==> src/rtl/booth_pkg.sv <==
// Shared widths and product type for the Booth multiplier output path.
package booth_pkg;
    localparam int HALF_W = 16;
    localparam int PROD_W = 32;

    typedef logic [PROD_W-1:0] product_t;
endpackage

==> src/rtl/booth_fifo_mem.sv <==
// Product storage for the output FIFO: synchronous write, combinational read.
module booth_fifo_mem
    import booth_pkg::*;
#(
    parameter int DEPTH = 4,
    parameter int AW    = (DEPTH > 1) ? $clog2(DEPTH) : 1
) (
    input  logic          clk,
    input  logic          we_i,
    input  logic [AW-1:0] waddr_i,
    input  product_t      wdata_i,
    input  logic [AW-1:0] raddr_i,
    output product_t      rdata_o
);

    product_t mem_q [DEPTH];

    always_ff @(posedge clk) begin
        if (we_i) begin
            mem_q[waddr_i] <= wdata_i;
        end
    end

    assign rdata_o = mem_q[raddr_i];

endmodule

==> src/rtl/booth_product_fifo.sv <==
// First-word-fall-through queue of Booth products with a valid/ready drain
// and a hold signal back to the controller.
module booth_product_fifo
    import booth_pkg::*;
#(
    parameter int DEPTH = 4,
    parameter int CNT_W = $clog2(DEPTH + 1)
) (
    input  logic              clk,
    input  logic              rst,
    input  logic              done_in,
    input  logic [HALF_W-1:0] A_in,
    input  logic [HALF_W-1:0] Q_in,
    output logic              out_valid,
    input  logic              out_ready,
    output product_t          out_product,
    output logic              full,
    output logic              empty,
    output logic [CNT_W-1:0]  count,
    output logic              hold,
    output logic              overflow,
    input  logic              clr_ovf
);

    localparam int PTR_W = (DEPTH > 1) ? $clog2(DEPTH) : 1;
    localparam logic [PTR_W-1:0] LAST = PTR_W'(DEPTH - 1);

    logic [PTR_W-1:0] wr_ptr_q, wr_ptr_d;
    logic [PTR_W-1:0] rd_ptr_q, rd_ptr_d;
    logic [CNT_W-1:0] count_q, count_d;
    logic             ovf_q, ovf_d;

    logic     push, pop, drop;
    product_t rd_data;

    assign full      = (count_q == CNT_W'(DEPTH));
    assign empty     = (count_q == '0);
    assign hold      = full;
    assign count     = count_q;
    assign overflow  = ovf_q;
    assign out_valid = ~empty;
    assign out_product = empty ? '0 : rd_data;

    // A pop frees the slot the simultaneous push lands in, so full still accepts.
    assign pop  = out_valid & out_ready;
    assign push = done_in & (~full | pop);
    assign drop = done_in & full & ~pop;

    booth_fifo_mem #(
        .DEPTH (DEPTH),
        .AW    (PTR_W)
    ) u_mem (
        .clk     (clk),
        .we_i    (push),
        .waddr_i (wr_ptr_q),
        .wdata_i ({A_in, Q_in}),
        .raddr_i (rd_ptr_q),
        .rdata_o (rd_data)
    );

    always_comb begin
        wr_ptr_d = wr_ptr_q;
        rd_ptr_d = rd_ptr_q;
        count_d  = count_q;
        ovf_d    = ovf_q;
        if (push) begin
            wr_ptr_d = (wr_ptr_q == LAST) ? '0 : wr_ptr_q + 1'b1;
        end
        if (pop) begin
            rd_ptr_d = (rd_ptr_q == LAST) ? '0 : rd_ptr_q + 1'b1;
        end
        unique case ({push, pop})
            2'b10:   count_d = count_q + 1'b1;
            2'b01:   count_d = count_q - 1'b1;
            default: count_d = count_q;
        endcase
        if (drop) begin
            ovf_d = 1'b1;
        end else if (clr_ovf) begin
            ovf_d = 1'b0;
        end
    end

    always_ff @(posedge clk or posedge rst) begin
        if (rst) begin
            wr_ptr_q <= '0;
            rd_ptr_q <= '0;
            count_q  <= '0;
            ovf_q    <= 1'b0;
        end else begin
            wr_ptr_q <= wr_ptr_d;
            rd_ptr_q <= rd_ptr_d;
            count_q  <= count_d;
            ovf_q    <= ovf_d;
        end
    end

endmodule

==> config.mk <==
export PLATFORM = ihp-sg13g2
export DESIGN_NAME = booth_product_fifo
export DESIGN_NICKNAME = d
export VERILOG_FILES = /design/src/rtl/booth_pkg.sv /design/src/rtl/booth_fifo_mem.sv /design/src/rtl/booth_product_fifo.sv
export SDC_FILE = /design/constraint.sdc
export NUM_CORES = 1
export LEC_CHECK = 0
export BUFFER_PORTS_ARGS = -buffer_cell sg13g2_buf_2
export CORE_MARGIN = 25
export CORE_UTILIZATION = 45
export DETAILED_ROUTE_END_ITERATION = 8
export PLACE_DENSITY = 0.63
export SYNTH_ARGS = -nofsm -noshare
export SYNTH_HDL_FRONTEND = slang
export SYNTH_SLANG_ARGS = --single-unit
==> constraint.sdc <==
create_clock -name clk -period 1.5 [get_ports clk]
set_clock_uncertainty 0.1 [all_clocks]
set_input_delay 0.15 -clock clk [delete_from_list [all_inputs] [get_ports clk]]
set_output_delay 0.15 -clock clk [all_outputs]
set_load 0.01 [all_outputs]
* After elaboration in Yosys (flattened, before gate mapping)
Memories as Yosys holds them, arrays and structs flattened. Index checks and enable logic that the tools add are counted.
Storage, ports and cells: word-level logic and storage cells 33, bits in writable memories 128, input port bits 37, register bits 8, memories 1
Memories:
- u_mem.mem_q | words 4, bits a word 32, rd ports 1, clocked after Yosys merged registers in 0, wr ports 1, line booth_fifo_mem.sv:16 | product_t mem_q [DEPTH];
Cells by class: eq/ne operators 5, $add $sub $neg 4, bitwise operators 8, reduce and logical (&&, ||, !) cells 3, multiplexer cells 8
Operator list (number):
- $mux W32 | 1
- $eq A2 B2 Y1 const B | 3
- $pmux W3 S2 | 1
- $add A2 B1 Y2 const B | 2
- $and A1 B1 Y1 | 4
- $mux W1 | 4
- $mux W2 | 2
- $reduce_bool A2 Y1 | 2
- $add A3 B1 Y3 const B | 1
- $eq A3 B3 Y1 const B | 1
- $logic_not A3 Y1 | 1
- $not A1 Y1 | 3
- $sub A3 B1 Y3 const B | 1
- $eq A2 B1 Y1 const B | 1
- $or A1 B1 Y1 | 1

* Logic depth before layout (Yosys ltp)
Gate-level depths: netlist (run 1).
word-level depth 7, mapped depth 8, gate-level depth less buffers 4

* By module
A second synthesis (run 1) with hierarchy kept.
Second synthesis, totals: cell total of the unflattened synthesis 405, area total of the unflattened synthesis 11390.7 sq um
By module, submodules not included:
- booth_fifo_mem | times used 1, cells each 317, sequential area each 6270.6 sq um, area an instance 10211.4 sq um
- booth_product_fifo | times used 1, cells each 88, sequential area each 391.9 sq um, area an instance 1179.3 sq um

* Worst setup path before layout (run 1)
Ideal clock, no wire load.
kind reg2reg, start point reg count_q[0], in the netlist count[0], end point mem u_mem.mem_q[3][10] (netlist name), arrival time 1061 ps, required time 1278 ps, setup slack 217 ps, stages on the path, launching flop included 9, library setup time 122 ps, buffers on the path 4, cells stage by stage dfrbpq_1 -> buf_16 -> nand2b_2 -> or3_1 -> buf_8 -> and4_1 -> buf_8 -> buf_16 -> mux2_1
Between the ends: longest elaborated chain between the ends 7, elaborated cells on any way between the ends 9, those cells by class 1 x eq/ne; 2 x mux; 5 x bitwise; 1 x reduce/logical
RTL lines:
- start, declared | line booth_product_fifo.sv:30 | logic [CNT_W-1:0] count_q, count_d;
- start signal, assigned | line booth_product_fifo.sv:93 | count_q <= count_d;
- $logic_not A3 Y1 | line booth_product_fifo.sv:37 | assign empty = (count_q == '0);
- $not A1 Y1 | line booth_product_fifo.sv:41 | assign out_valid = ~empty;
- $and A1 B1 Y1 | line booth_product_fifo.sv:45 | assign pop = out_valid & out_ready;
- $or A1 B1 Y1 * | line booth_product_fifo.sv:46 | assign push = done_in & (~full | pop);
- $and A1 B1 Y1 * | line booth_product_fifo.sv:46
- $mux W1 * | line booth_fifo_mem.sv:19 | if (we_i) begin
- $mux W1 (implied by the code) * | line booth_fifo_mem.sv:20 | mem_q[waddr_i] <= wdata_i;
- end, declared | line booth_fifo_mem.sv:16
Mark *: on every way between the ends. The rest lies on a longest branch, timed or not.

* Worst setup path after layout (run 1)
start point reg rd_ptr_q[0], end point out out_product[25]
Between the ends: longest elaborated chain between the ends 2
RTL lines:
- start, declared | line booth_product_fifo.sv:29 | logic [PTR_W-1:0] rd_ptr_q, rd_ptr_d;
- start signal, assigned | line booth_product_fifo.sv:92 | rd_ptr_q <= rd_ptr_d;
- $mem_v2 Z4 W32
- $mux W32 | line booth_product_fifo.sv:42 | assign out_product = empty ? '0 : rd_data;
- end, declared | line booth_product_fifo.sv:16 | output product_t out_product,
No other way between the ends.

==> results of run 1 <==
## timing repair
item                                    in CTS  in global routing
hold buffers                                34                  0
endpoints found under the setup margin      33                 41
pin swaps                                    1                  3
setup buffers                                3                  8
hold endpoints to repair                   132                  0
resized for setup                           20                 10
## Yosys cell counts (2+ instances only)
cell type,instances
buf_1,8
o21ai_1,2
buf_2,4
nand2_1,3
xnor2_1,4
a21oi_1,2
buf_8,6
and4_1,4
nor2_1,3
dfrbpq_1,136
nand3_1,4
buf_4,3
nor2b_1,4
mux2_1,127
inv_1,4
a21o_1,2
and2_1,32
mux4_1,32
buf_16,13
nor3_1,3
## routing by layer
metal / track usage, % / routed length [µm] / part of all wire (%) / vias up
Metal1: - / - / - / 2118
Metal2: 15.3 / 11300 / 56 / 1718
Metal3: 9.87 / 8850 / 44 / 19
Metal4: 0 / 112 / 0.55 / 0
Metal5: 0 / 0 / 0 / -
## metrics by stage
stage | util [%] | worst slack [ns] | std cells | TNS [ns]
2_1_floorplan | - | 0.217 | 531 | 0
3_3_place_gp | 51.1 | 0.139 | 619 | 0
3_5_place_dp | 51.1 | 0.0959 | 619 | 0
4_1_cts | 59.8 | -0.000709 | 713 | -0.000709
5_1_grt | 60.3 | -0.00511 | 721 | -0.00709
6_report | 60.3 | 0.0749 | 721 | 0
## registers in the layout (all words and copies together) (netlist names)
| register | flops |
|---|---|
| count | 3 |
| overflow | 1 |
| rd_ptr_q | 2 |
| u_mem.mem_q | 128 |
| wr_ptr_q | 2 |
## path summary, 6_finish.rpt
check / cells past startpoint / to / from / slack [ns]
setup / recovery: 5 / out_product[25] / rd_ptr_q[0]$_DFFE_PP0P_ / 0.07
hold / removal: 4 / wr_ptr_q[0]$_DFFE_PP0P_ / done_in / 0.04
setup reg to reg: 7 / u_mem.mem_q[0][17]$_DFFE_PP_ / count[2]$_DFFE_PP0P_ / 0.11
hold reg to reg: 1 / u_mem.mem_q[2][4]$_DFFE_PP_ / u_mem.mem_q[2][4]$_DFFE_PP_ / 0.22
max in group asynchronous: 2 / count[0]$_DFFE_PP0P_ / rst / 1.19
min in group asynchronous: 2 / count[1]$_DFFE_PP0P_ / rst / 0.08
## layout make-up
class / count / area (µm²) / share of cell area (%)
flip-flops and latches: 136 / 6670 / 43.2
multi-input cells: 229 / 4230 / 27.4
repair buffers: 167 / 2040 / 13.2
clock buffers: 49 / 1500 / 9.74
tie cells: 128 / 929 / 6.01
clock inverters: 8 / 43.5 / 0.282
inverters: 4 / 27.2 / 0.176
## power breakdown
part	switching, mW	total, mW	internal, mW
combinational	1.91	5.39	3.47
clock	1.31	4.48	3.17
sequential	0.641	8.06	7.42
total	3.87	17.9	14.1
## worst reg2reg max path, stage delays in order (launching register included)
cell and delay, ns:
dfrbpq_2 0.20, buf_1 0.08, nand2b_2 0.03, or3_1 0.14
nand4_1 0.24, buf_8 0.15, buf_2 0.15, mux2_1 0.17
## cell families (layout without fill, tap and decap cells)
logic type	Yosys count	count (layout)	synth area share, %
other	1	128	0.0616
flip-flops	136	136	56.5
multiplexers	160	160	30.1
AND/OR/NAND/NOR	57	57	4.57
AO/OA/AOI/OAI	7	7	0.615
XOR/XNOR	5	5	0.616
buffers and inverters	38	228	7.56
==> out/metrics.cfg, run 1 <==
[route]
ant_nets=0
post_drt_wl_per_cell_um=28.1
drt_wl_total_mm=20.3
firstDrtPassIters=4
viasPerCell=5.35
drt-initial-drc-count=109
vias=3855
drcViolationCount=0

[sta]
finalCritPeriodShare_pct=95.0
worst_hold_slack_ns=0.0424
rsz0062_at_grt=true
min_period_ns=1.43
fmax_ghz=0.702
finalMaxSlewViolations=0
final_hold_viol_count=0
tightestPinTransition_ns=0.250
final-setup-viol-count=0
fanout_violations=1
slew_headroom_pct=90.0

[final_layout]
mostFrequentLayoutCell=dfrbpq_1
final_cell_area_um2=15400
antenna_cells=0
n_fill_cell=1233
drive_above_1_share_pct=23.3
nNetsFinal=752
area_growth_pct=31.1
layout_common_cells=dfrbpq_1, tiehi, mux2_1, buf_2, buf_8

[floorplanning]
core-area_um2=25600
start_util_pct=46.0
rows=42
dieHeight_um=212
die_w_um=212
io_pins=77
die_area_um2=44900
n_tap_cell=0

[place]
gp_congestion=0.499
place_area_um2=13100
hpwlAfterDp_mm=14.6
portBuffers=76

[clock_tree]
cts_tree=done
h-tree-depth=5
clock_sinks=136
numCtsBuffers=49
worstSkewPairLatency_ns=0.37
cts_root_buf=buf_8
clockBufferDepth=3
clk_pin_slew_ns=0.02

[status]
status=finished, violations left
violations=max-fanout violations

[flow_run]
drv_cap=0

[logic_synthesis]
synth_area_leaders=dfrbpq_1, mux2_1, mux4_1
ys_seq_elements=136
ys.flop_type=dfrbpq_1
synthDominantCellAreaShare_pct=56.5
yosysWarnings=1
synth_area_leader_cell=dfrbpq_1
syn_inst=404
synth_area_um2=11800
syn_area_per_cell_um2=29.2
ys_types=28
yosysSeqAreaShare_pct=56.5

[critical_path]
arrival_ns=1.18
worst_path_largest_cell_delay_ns=0.23
critPathRequiredTime_ns=1.25
crit_top_cell=buf_8
cp_cell_sequence=buf_8 > buf_8 > mux4_1 > and2_1 > buf_2
path_class=reg -> out
worstSetupEndpointType=output pin
worst-path-max-fanout=5
cp_top_family=buffers and inverters
startpoint_type=flip-flop
crit_buf_inv=3
cpMaxStageDelayCell=mux4_1

[pwr]
power_density_nw_per_um2=1160
peakVddDrop_uv=12000
p_leak_nw=774
total_power_mw=17.9

[global_routing]
antenna_found_initial=0
grt_first_pass_wirelength_mm=30.9
grt_use_total_pct=6.14
grt_overflow=0
grt_pass1_vias=4385
grt_start_max_net_pins=17

[min_path]
hp-class=in -> reg

Note: power is estimated with default switching activity, not from simulation.
==> run 2, diff against run 1 <==
SETUP_SLACK_MARGIN = 0.2   (was unset)
==> out/metrics.cfg, run 2 (synthesis results as in run 1) <==
[status]
status=finished, violations left
violations=max-fanout violations

[clock_tree]
h-tree-depth=5  ; unchanged
cts_root_buf=buf_8
clock_sinks=136  ; unchanged
clk_pin_slew_ns=0.02  ; about the same
cts_tree=done
worstSkewPairLatency_ns=0.37  ; about the same
numCtsBuffers=49  ; unchanged
clockBufferDepth=3  ; unchanged

[global_routing]
grt_use_total_pct=6.24  ; +0.10 points
grt_overflow=0  ; unchanged
grt_pass1_vias=4444  ; +1.3%
grt_first_pass_wirelength_mm=31.4  ; +1.6%
antenna_found_initial=0  ; unchanged
grt_start_max_net_pins=17  ; unchanged

[route]
firstDrtPassIters=4  ; unchanged
drt_wl_total_mm=20.7  ; +2.4%
drcViolationCount=0  ; unchanged
post_drt_wl_per_cell_um=28.0  ; -0.46%
dr_wl_metal3_mm=8.93  ; +0.94%
viasPerCell=5.34  ; -0.11%
drt-initial-drc-count=139  ; +28%
vias=3963  ; +2.8%
ant_nets=0  ; unchanged
wl_metal2_mm=11.7  ; +3.9%
metal4_length_um=82  ; -27%

[floorplanning]
n_tap_cell=0  ; unchanged
die_area_um2=44900  ; unchanged
rows=42  ; unchanged
dieHeight_um=212  ; unchanged
die_w_um=212  ; unchanged
start_util_pct=46.0  ; unchanged
io_pins=77  ; unchanged
core-area_um2=25600  ; unchanged

[pwr]
peakVddDrop_uv=12200  ; +1.8%
p_switching_mw=4.02  ; +3.9%
p_clk_share_pct=24.0  ; -1.0 points
swShare_pct=21.5  ; -0.065 points
p_comb_share_pct=32.8  ; +2.8 points
p_int_mw=14.7  ; +4.3%
total_power_mw=18.7  ; +4.2%
p_leak_nw=750  ; -3.0%
seqPwrFrac_pct=43.1  ; -1.8 points
power_density_nw_per_um2=1160  ; -0.25%

[final_layout]
antenna_cells=0  ; unchanged
nNetsFinal=773  ; +2.8%
largest_reg_flops=128  ; unchanged
drive_above_1_share_pct=25.7  ; +2.4 points
layout_common_cells=dfrbpq_1, tiehi, mux2_1, buf_2, buf_8
regMostFlops=u_mem.mem_q
mostFrequentLayoutCell=dfrbpq_1
area_growth_pct=37.0

[critical_path]
worst_path_largest_cell_delay_ns=0.22  ; about the same
r2r_cells=8  ; +1
critPathRequiredTime_ns=1.25  ; about the same
worstSetupEndpointType=output pin
startpoint_type=flip-flop
cpMaxStageDelayCell=mux4_1
cp_cell_sequence=buf_8 > buf_16 > mux4_1 > and2_1 > buf_2
worst-path-max-fanout=5  ; unchanged
path_class=reg -> out
arrival_ns=1.16  ; -0.02 ns

[place]
portBuffers=76  ; unchanged
hpwlAfterDp_mm=14.6  ; unchanged
gp_congestion=0.499  ; unchanged

[sta]
fanout_violations=1  ; unchanged
tns_ns=0  ; unchanged
final-setup-viol-count=0  ; unchanged
slew_headroom_pct=90.2  ; +0.17 points
tightestPinTransition_ns=0.246  ; -0.00431 ns
finalMaxSlewViolations=0  ; unchanged
finalCritPeriodShare_pct=94.3  ; -0.70 points
fmax_ghz=0.707  ; +0.75%
rsz0062_at_grt=true
final_hold_viol_count=0  ; unchanged
min_period_ns=1.41  ; -0.0105 ns

[min_path]
hp-class=in -> reg
hold_depth=4  ; unchanged

[flow_run]
drv_cap=0  ; unchanged

run 2: cell count changes in the layout (fill, tap and decap cells not counted), moves of 2 or more:
cell,before,now
and4_1,4,1
and4_2,0,3
buf_1,23,25
buf_16,17,28
buf_8,51,58
run 2: path summary, 6_finish.rpt:
path | start | end | slack [ns]
hold reg to reg | u_mem.mem_q[3][2]$_DFFE_PP_ | u_mem.mem_q[3][2]$_DFFE_PP_ | 0.22
setup reg to reg | count[2]$_DFFE_PP0P_ | u_mem.mem_q[0][19]$_DFFE_PP_ | 0.17
hold / removal | done_in | wr_ptr_q[0]$_DFFE_PP0P_ | 0.05
setup / recovery | rd_ptr_q[0]$_DFFE_PP0P_ | out_product[25] | 0.09
max in group asynchronous | rst | count[0]$_DFFE_PP0P_ | 1.19
min in group asynchronous | rst | count[1]$_DFFE_PP0P_ | 0.08
run 2: critical path: cells and delay by family, from the launching register on:
family	cells	cell delay [ns]
DFF	1	0.20
and+or+nand+nor	1	0.09
muxes	1	0.22
buffers and inverters	3	0.27
run 2: area by class of cell:
type | instances | area, µm²
multi-input combinational | 229 | 4240
clock inverter | 8 | 43.5
sequential | 136 | 6670
clock buffer | 49 | 1500
tie | 128 | 929
timing repair buffer | 188 | 2730
inverter | 4 | 27.2
fill | 1177 | 9460
run 2: timing repair:
item	4_1_cts	5_1_grt
setup buffers	17	15
hold endpoints to repair	132	0
setup endpoints to repair	136	126
hold buffers	34	0
pin swaps	21	9
gates resized for setup	51	34
run 2: through the flow:
| stage | instances | hold WS [ns] | cell area, µm² | utilization (%) | worst slack [ns] |
|---|---|---|---|---|---|
| global placement | 619 | 0.191 | 13100 | 51.1 | 0.139 |
| detailed placement | 619 | 0.209 | 13100 | 51.1 | 0.0959 |
| CTS | 727 | 0.0229 | 15700 | 61.3 | 0.0453 |
| global route | 742 | 0.0474 | 16100 | 63.1 | 0.0100 |
| finish | 742 | 0.0462 | 16100 | 63.1 | 0.0854 |
| floorplan | 531 | 0.173 | 12700 | - | 0.217 |
run 2: power by group through the flow:
stage | Clock (mW) | Sequential [mW] | Combinational, mW
finish | 4.49 | 8.06 | 6.13
global route | 4.71 | 8.21 | 6.60
CTS | 4.54 | 8.08 | 5.83
detailed placement | 0 | 8.11 | 5.12
global placement | 0 | 8.05 | 5.07
floorplan | 0 | 7.83 | 4.03
run 2: per-layer routing:
layer,up-vias,global-route usage [%],part of all wire (%)
Metal2,1779,15.6,57
Metal1,2160,-,-
Metal3,24,9.95,43
Metal5,-,0,0
Metal4,0,0,0.40
==> run 3, diff against run 2 <==
BUFFER_PORTS_ARGS = -buffer_cell sg13g2_buf_1   (was -buffer_cell sg13g2_buf_2)
==> out/metrics.cfg, run 3 (synthesis results as in run 1) <==
[critical_path]
critPathRequiredTime_ns=1.25  ; about the same
worstSetupEndpointType=output pin
path_class=reg -> out
worst-path-max-fanout=5  ; unchanged
arrival_ns=1.23  ; +0.07 ns
startpoint_type=flip-flop

[pwr]
p_leak_nw=743  ; -0.94%
power_density_nw_per_um2=1140  ; -1.8%
total_power_mw=18.7  ; -0.16%
peakVddDrop_uv=16200  ; +33%

[status]
violations=max-fanout violations
status=finished, violations left

[global_routing]
grt_pass1_vias=4519  ; +1.7%
antenna_found_initial=0  ; unchanged
grt_start_max_net_pins=17  ; unchanged
grt_overflow=0  ; unchanged
grt_use_total_pct=6.21  ; -0.039 points
grt_first_pass_wirelength_mm=31.5  ; +0.41%

[final_layout]
area_growth_pct=39.3
largest_reg_flops=128  ; unchanged
n_fill_cell=1156  ; -1.8%
nNetsFinal=782  ; +1.2%
final_cell_area_um2=16400  ; +1.7%
regMostFlops=u_mem.mem_q
layout_common_cells=dfrbpq_1, tiehi, mux2_1, buf_1, buf_8
drive_above_1_share_pct=19.3  ; -6.4 points
antenna_cells=0  ; unchanged
mostFrequentLayoutCell=dfrbpq_1

[clock_tree]
cts_tree=done
worstSkewPairLatency_ns=0.36  ; about the same
h-tree-depth=5  ; unchanged
clock_sinks=136  ; unchanged
clk_pin_slew_ns=0.03  ; about the same
numCtsBuffers=49  ; unchanged
cts_root_buf=buf_8
clockBufferDepth=3  ; unchanged

[sta]
final-setup-viol-count=0  ; unchanged
worst_hold_slack_ns=0.0708  ; +0.0246 ns
layout_setup_ws_ns=0.0250  ; -0.0605 ns
fmax_ghz=0.678  ; -4.1%
final_hold_viol_count=0  ; unchanged
finalCritPeriodShare_pct=98.3  ; +4.0 points
fanout_violations=1  ; unchanged
finalMaxSlewViolations=0  ; unchanged
tns_ns=0  ; unchanged
rsz0062_at_grt=true
slew_headroom_pct=91.0  ; +0.83 points
tightestPinTransition_ns=0.225  ; -0.0209 ns
min_period_ns=1.48  ; +0.0605 ns

[route]
post_drt_wl_per_cell_um=27.7  ; -1.1%
viasPerCell=5.36  ; +0.40%
ant_nets=0  ; unchanged
drt_wl_total_mm=20.8  ; +0.14%
vias=4027  ; +1.6%
firstDrtPassIters=4  ; unchanged
drcViolationCount=0  ; unchanged
drt-initial-drc-count=170  ; +22%

[place]
gp_congestion=0.504  ; +0.92%
hpwlAfterDp_mm=14.5  ; -0.55%
portBuffers=76  ; unchanged
place_ws_ns=0.0556  ; -0.0403 ns
place_area_um2=12900  ; -1.7%

[floorplanning]
start_util_pct=46.0  ; unchanged
n_tap_cell=0  ; unchanged
io_pins=77  ; unchanged
dieHeight_um=212  ; unchanged
core-area_um2=25600  ; unchanged
die_w_um=212  ; unchanged
rows=42  ; unchanged
die_area_um2=44900  ; unchanged

[min_path]
hp-class=in -> async

[flow_run]
drv_cap=0  ; unchanged

## run 3: area by class of cell
| class | count | area [µm²] | share of cell area, % |
|---|---|---|---|
| inverter | 4 | 23.6 | 0.144 |
| multi-input combinational | 229 | 4240 | 25.8 |
| timing repair buffer | 197 | 3010 | 18.3 |
| sequential | 136 | 6670 | 40.6 |
| clock buffer | 49 | 1500 | 9.16 |
| clock inverter | 8 | 43.5 | 0.265 |
| tie | 128 | 929 | 5.66 |
## run 3: timing repair
action                                 4_1_cts  5_1_grt
endpoints found under the hold margin      133        0
pin swaps                                    6        6
hold buffers                                35        0
setup buffers                               19       19
gates resized for setup                     66       74
setup endpoints to repair                  141      126
## run 3: metal layers
metal,vias to the layer above,wire length [µm],GRT usage [%]
Metal3,30,9220,10.2
Metal5,-,0,0
Metal1,2177,-,-
Metal4,0,317,0.0390
Metal2,1820,11200,15.0
## run 3: stage by stage
stage / instances / utilization [%]
5_1_grt: 751 / 64.1
3_5_place_dp: 621 / 50.3
3_3_place_gp: 621 / 50.3
4_1_cts: 732 / 60.5
6_report: 751 / 64.1
2_1_floorplan: 531 / -
## run 3: path summary, 6_finish.rpt
kind,slack [ns],depth (start not counted),from,end
setup / recovery,0.02,5,rd_ptr_q[0]$_DFFE_PP0P_,out_product[11]
hold / removal,0.07,2,rst,rd_ptr_q[0]$_DFFE_PP0P_
setup reg to reg,0.10,10,count[2]$_DFFE_PP0P_,u_mem.mem_q[2][21]$_DFFE_PP_
hold reg to reg,0.21,1,u_mem.mem_q[3][6]$_DFFE_PP_,u_mem.mem_q[3][6]$_DFFE_PP_
max in group asynchronous,1.21,2,rst,count[1]$_DFFE_PP0P_
min in group clk,0.21,1,u_mem.mem_q[3][6]$_DFFE_PP_,u_mem.mem_q[3][6]$_DFFE_PP_
## run 3: critical path, cell delays in order (launching register included)
cell	delay, ns
dfrbpq_2	0.25
buf_8	0.12
buf_16	0.08
mux4_1	0.23
and2_1	0.09
buf_2	0.09
## run 3: report_power, final
part / switching (mW) / internal (mW)
Sequential: 0.687 / 7.42
Combinational: 2.00 / 4.07
Clock: 1.32 / 3.17
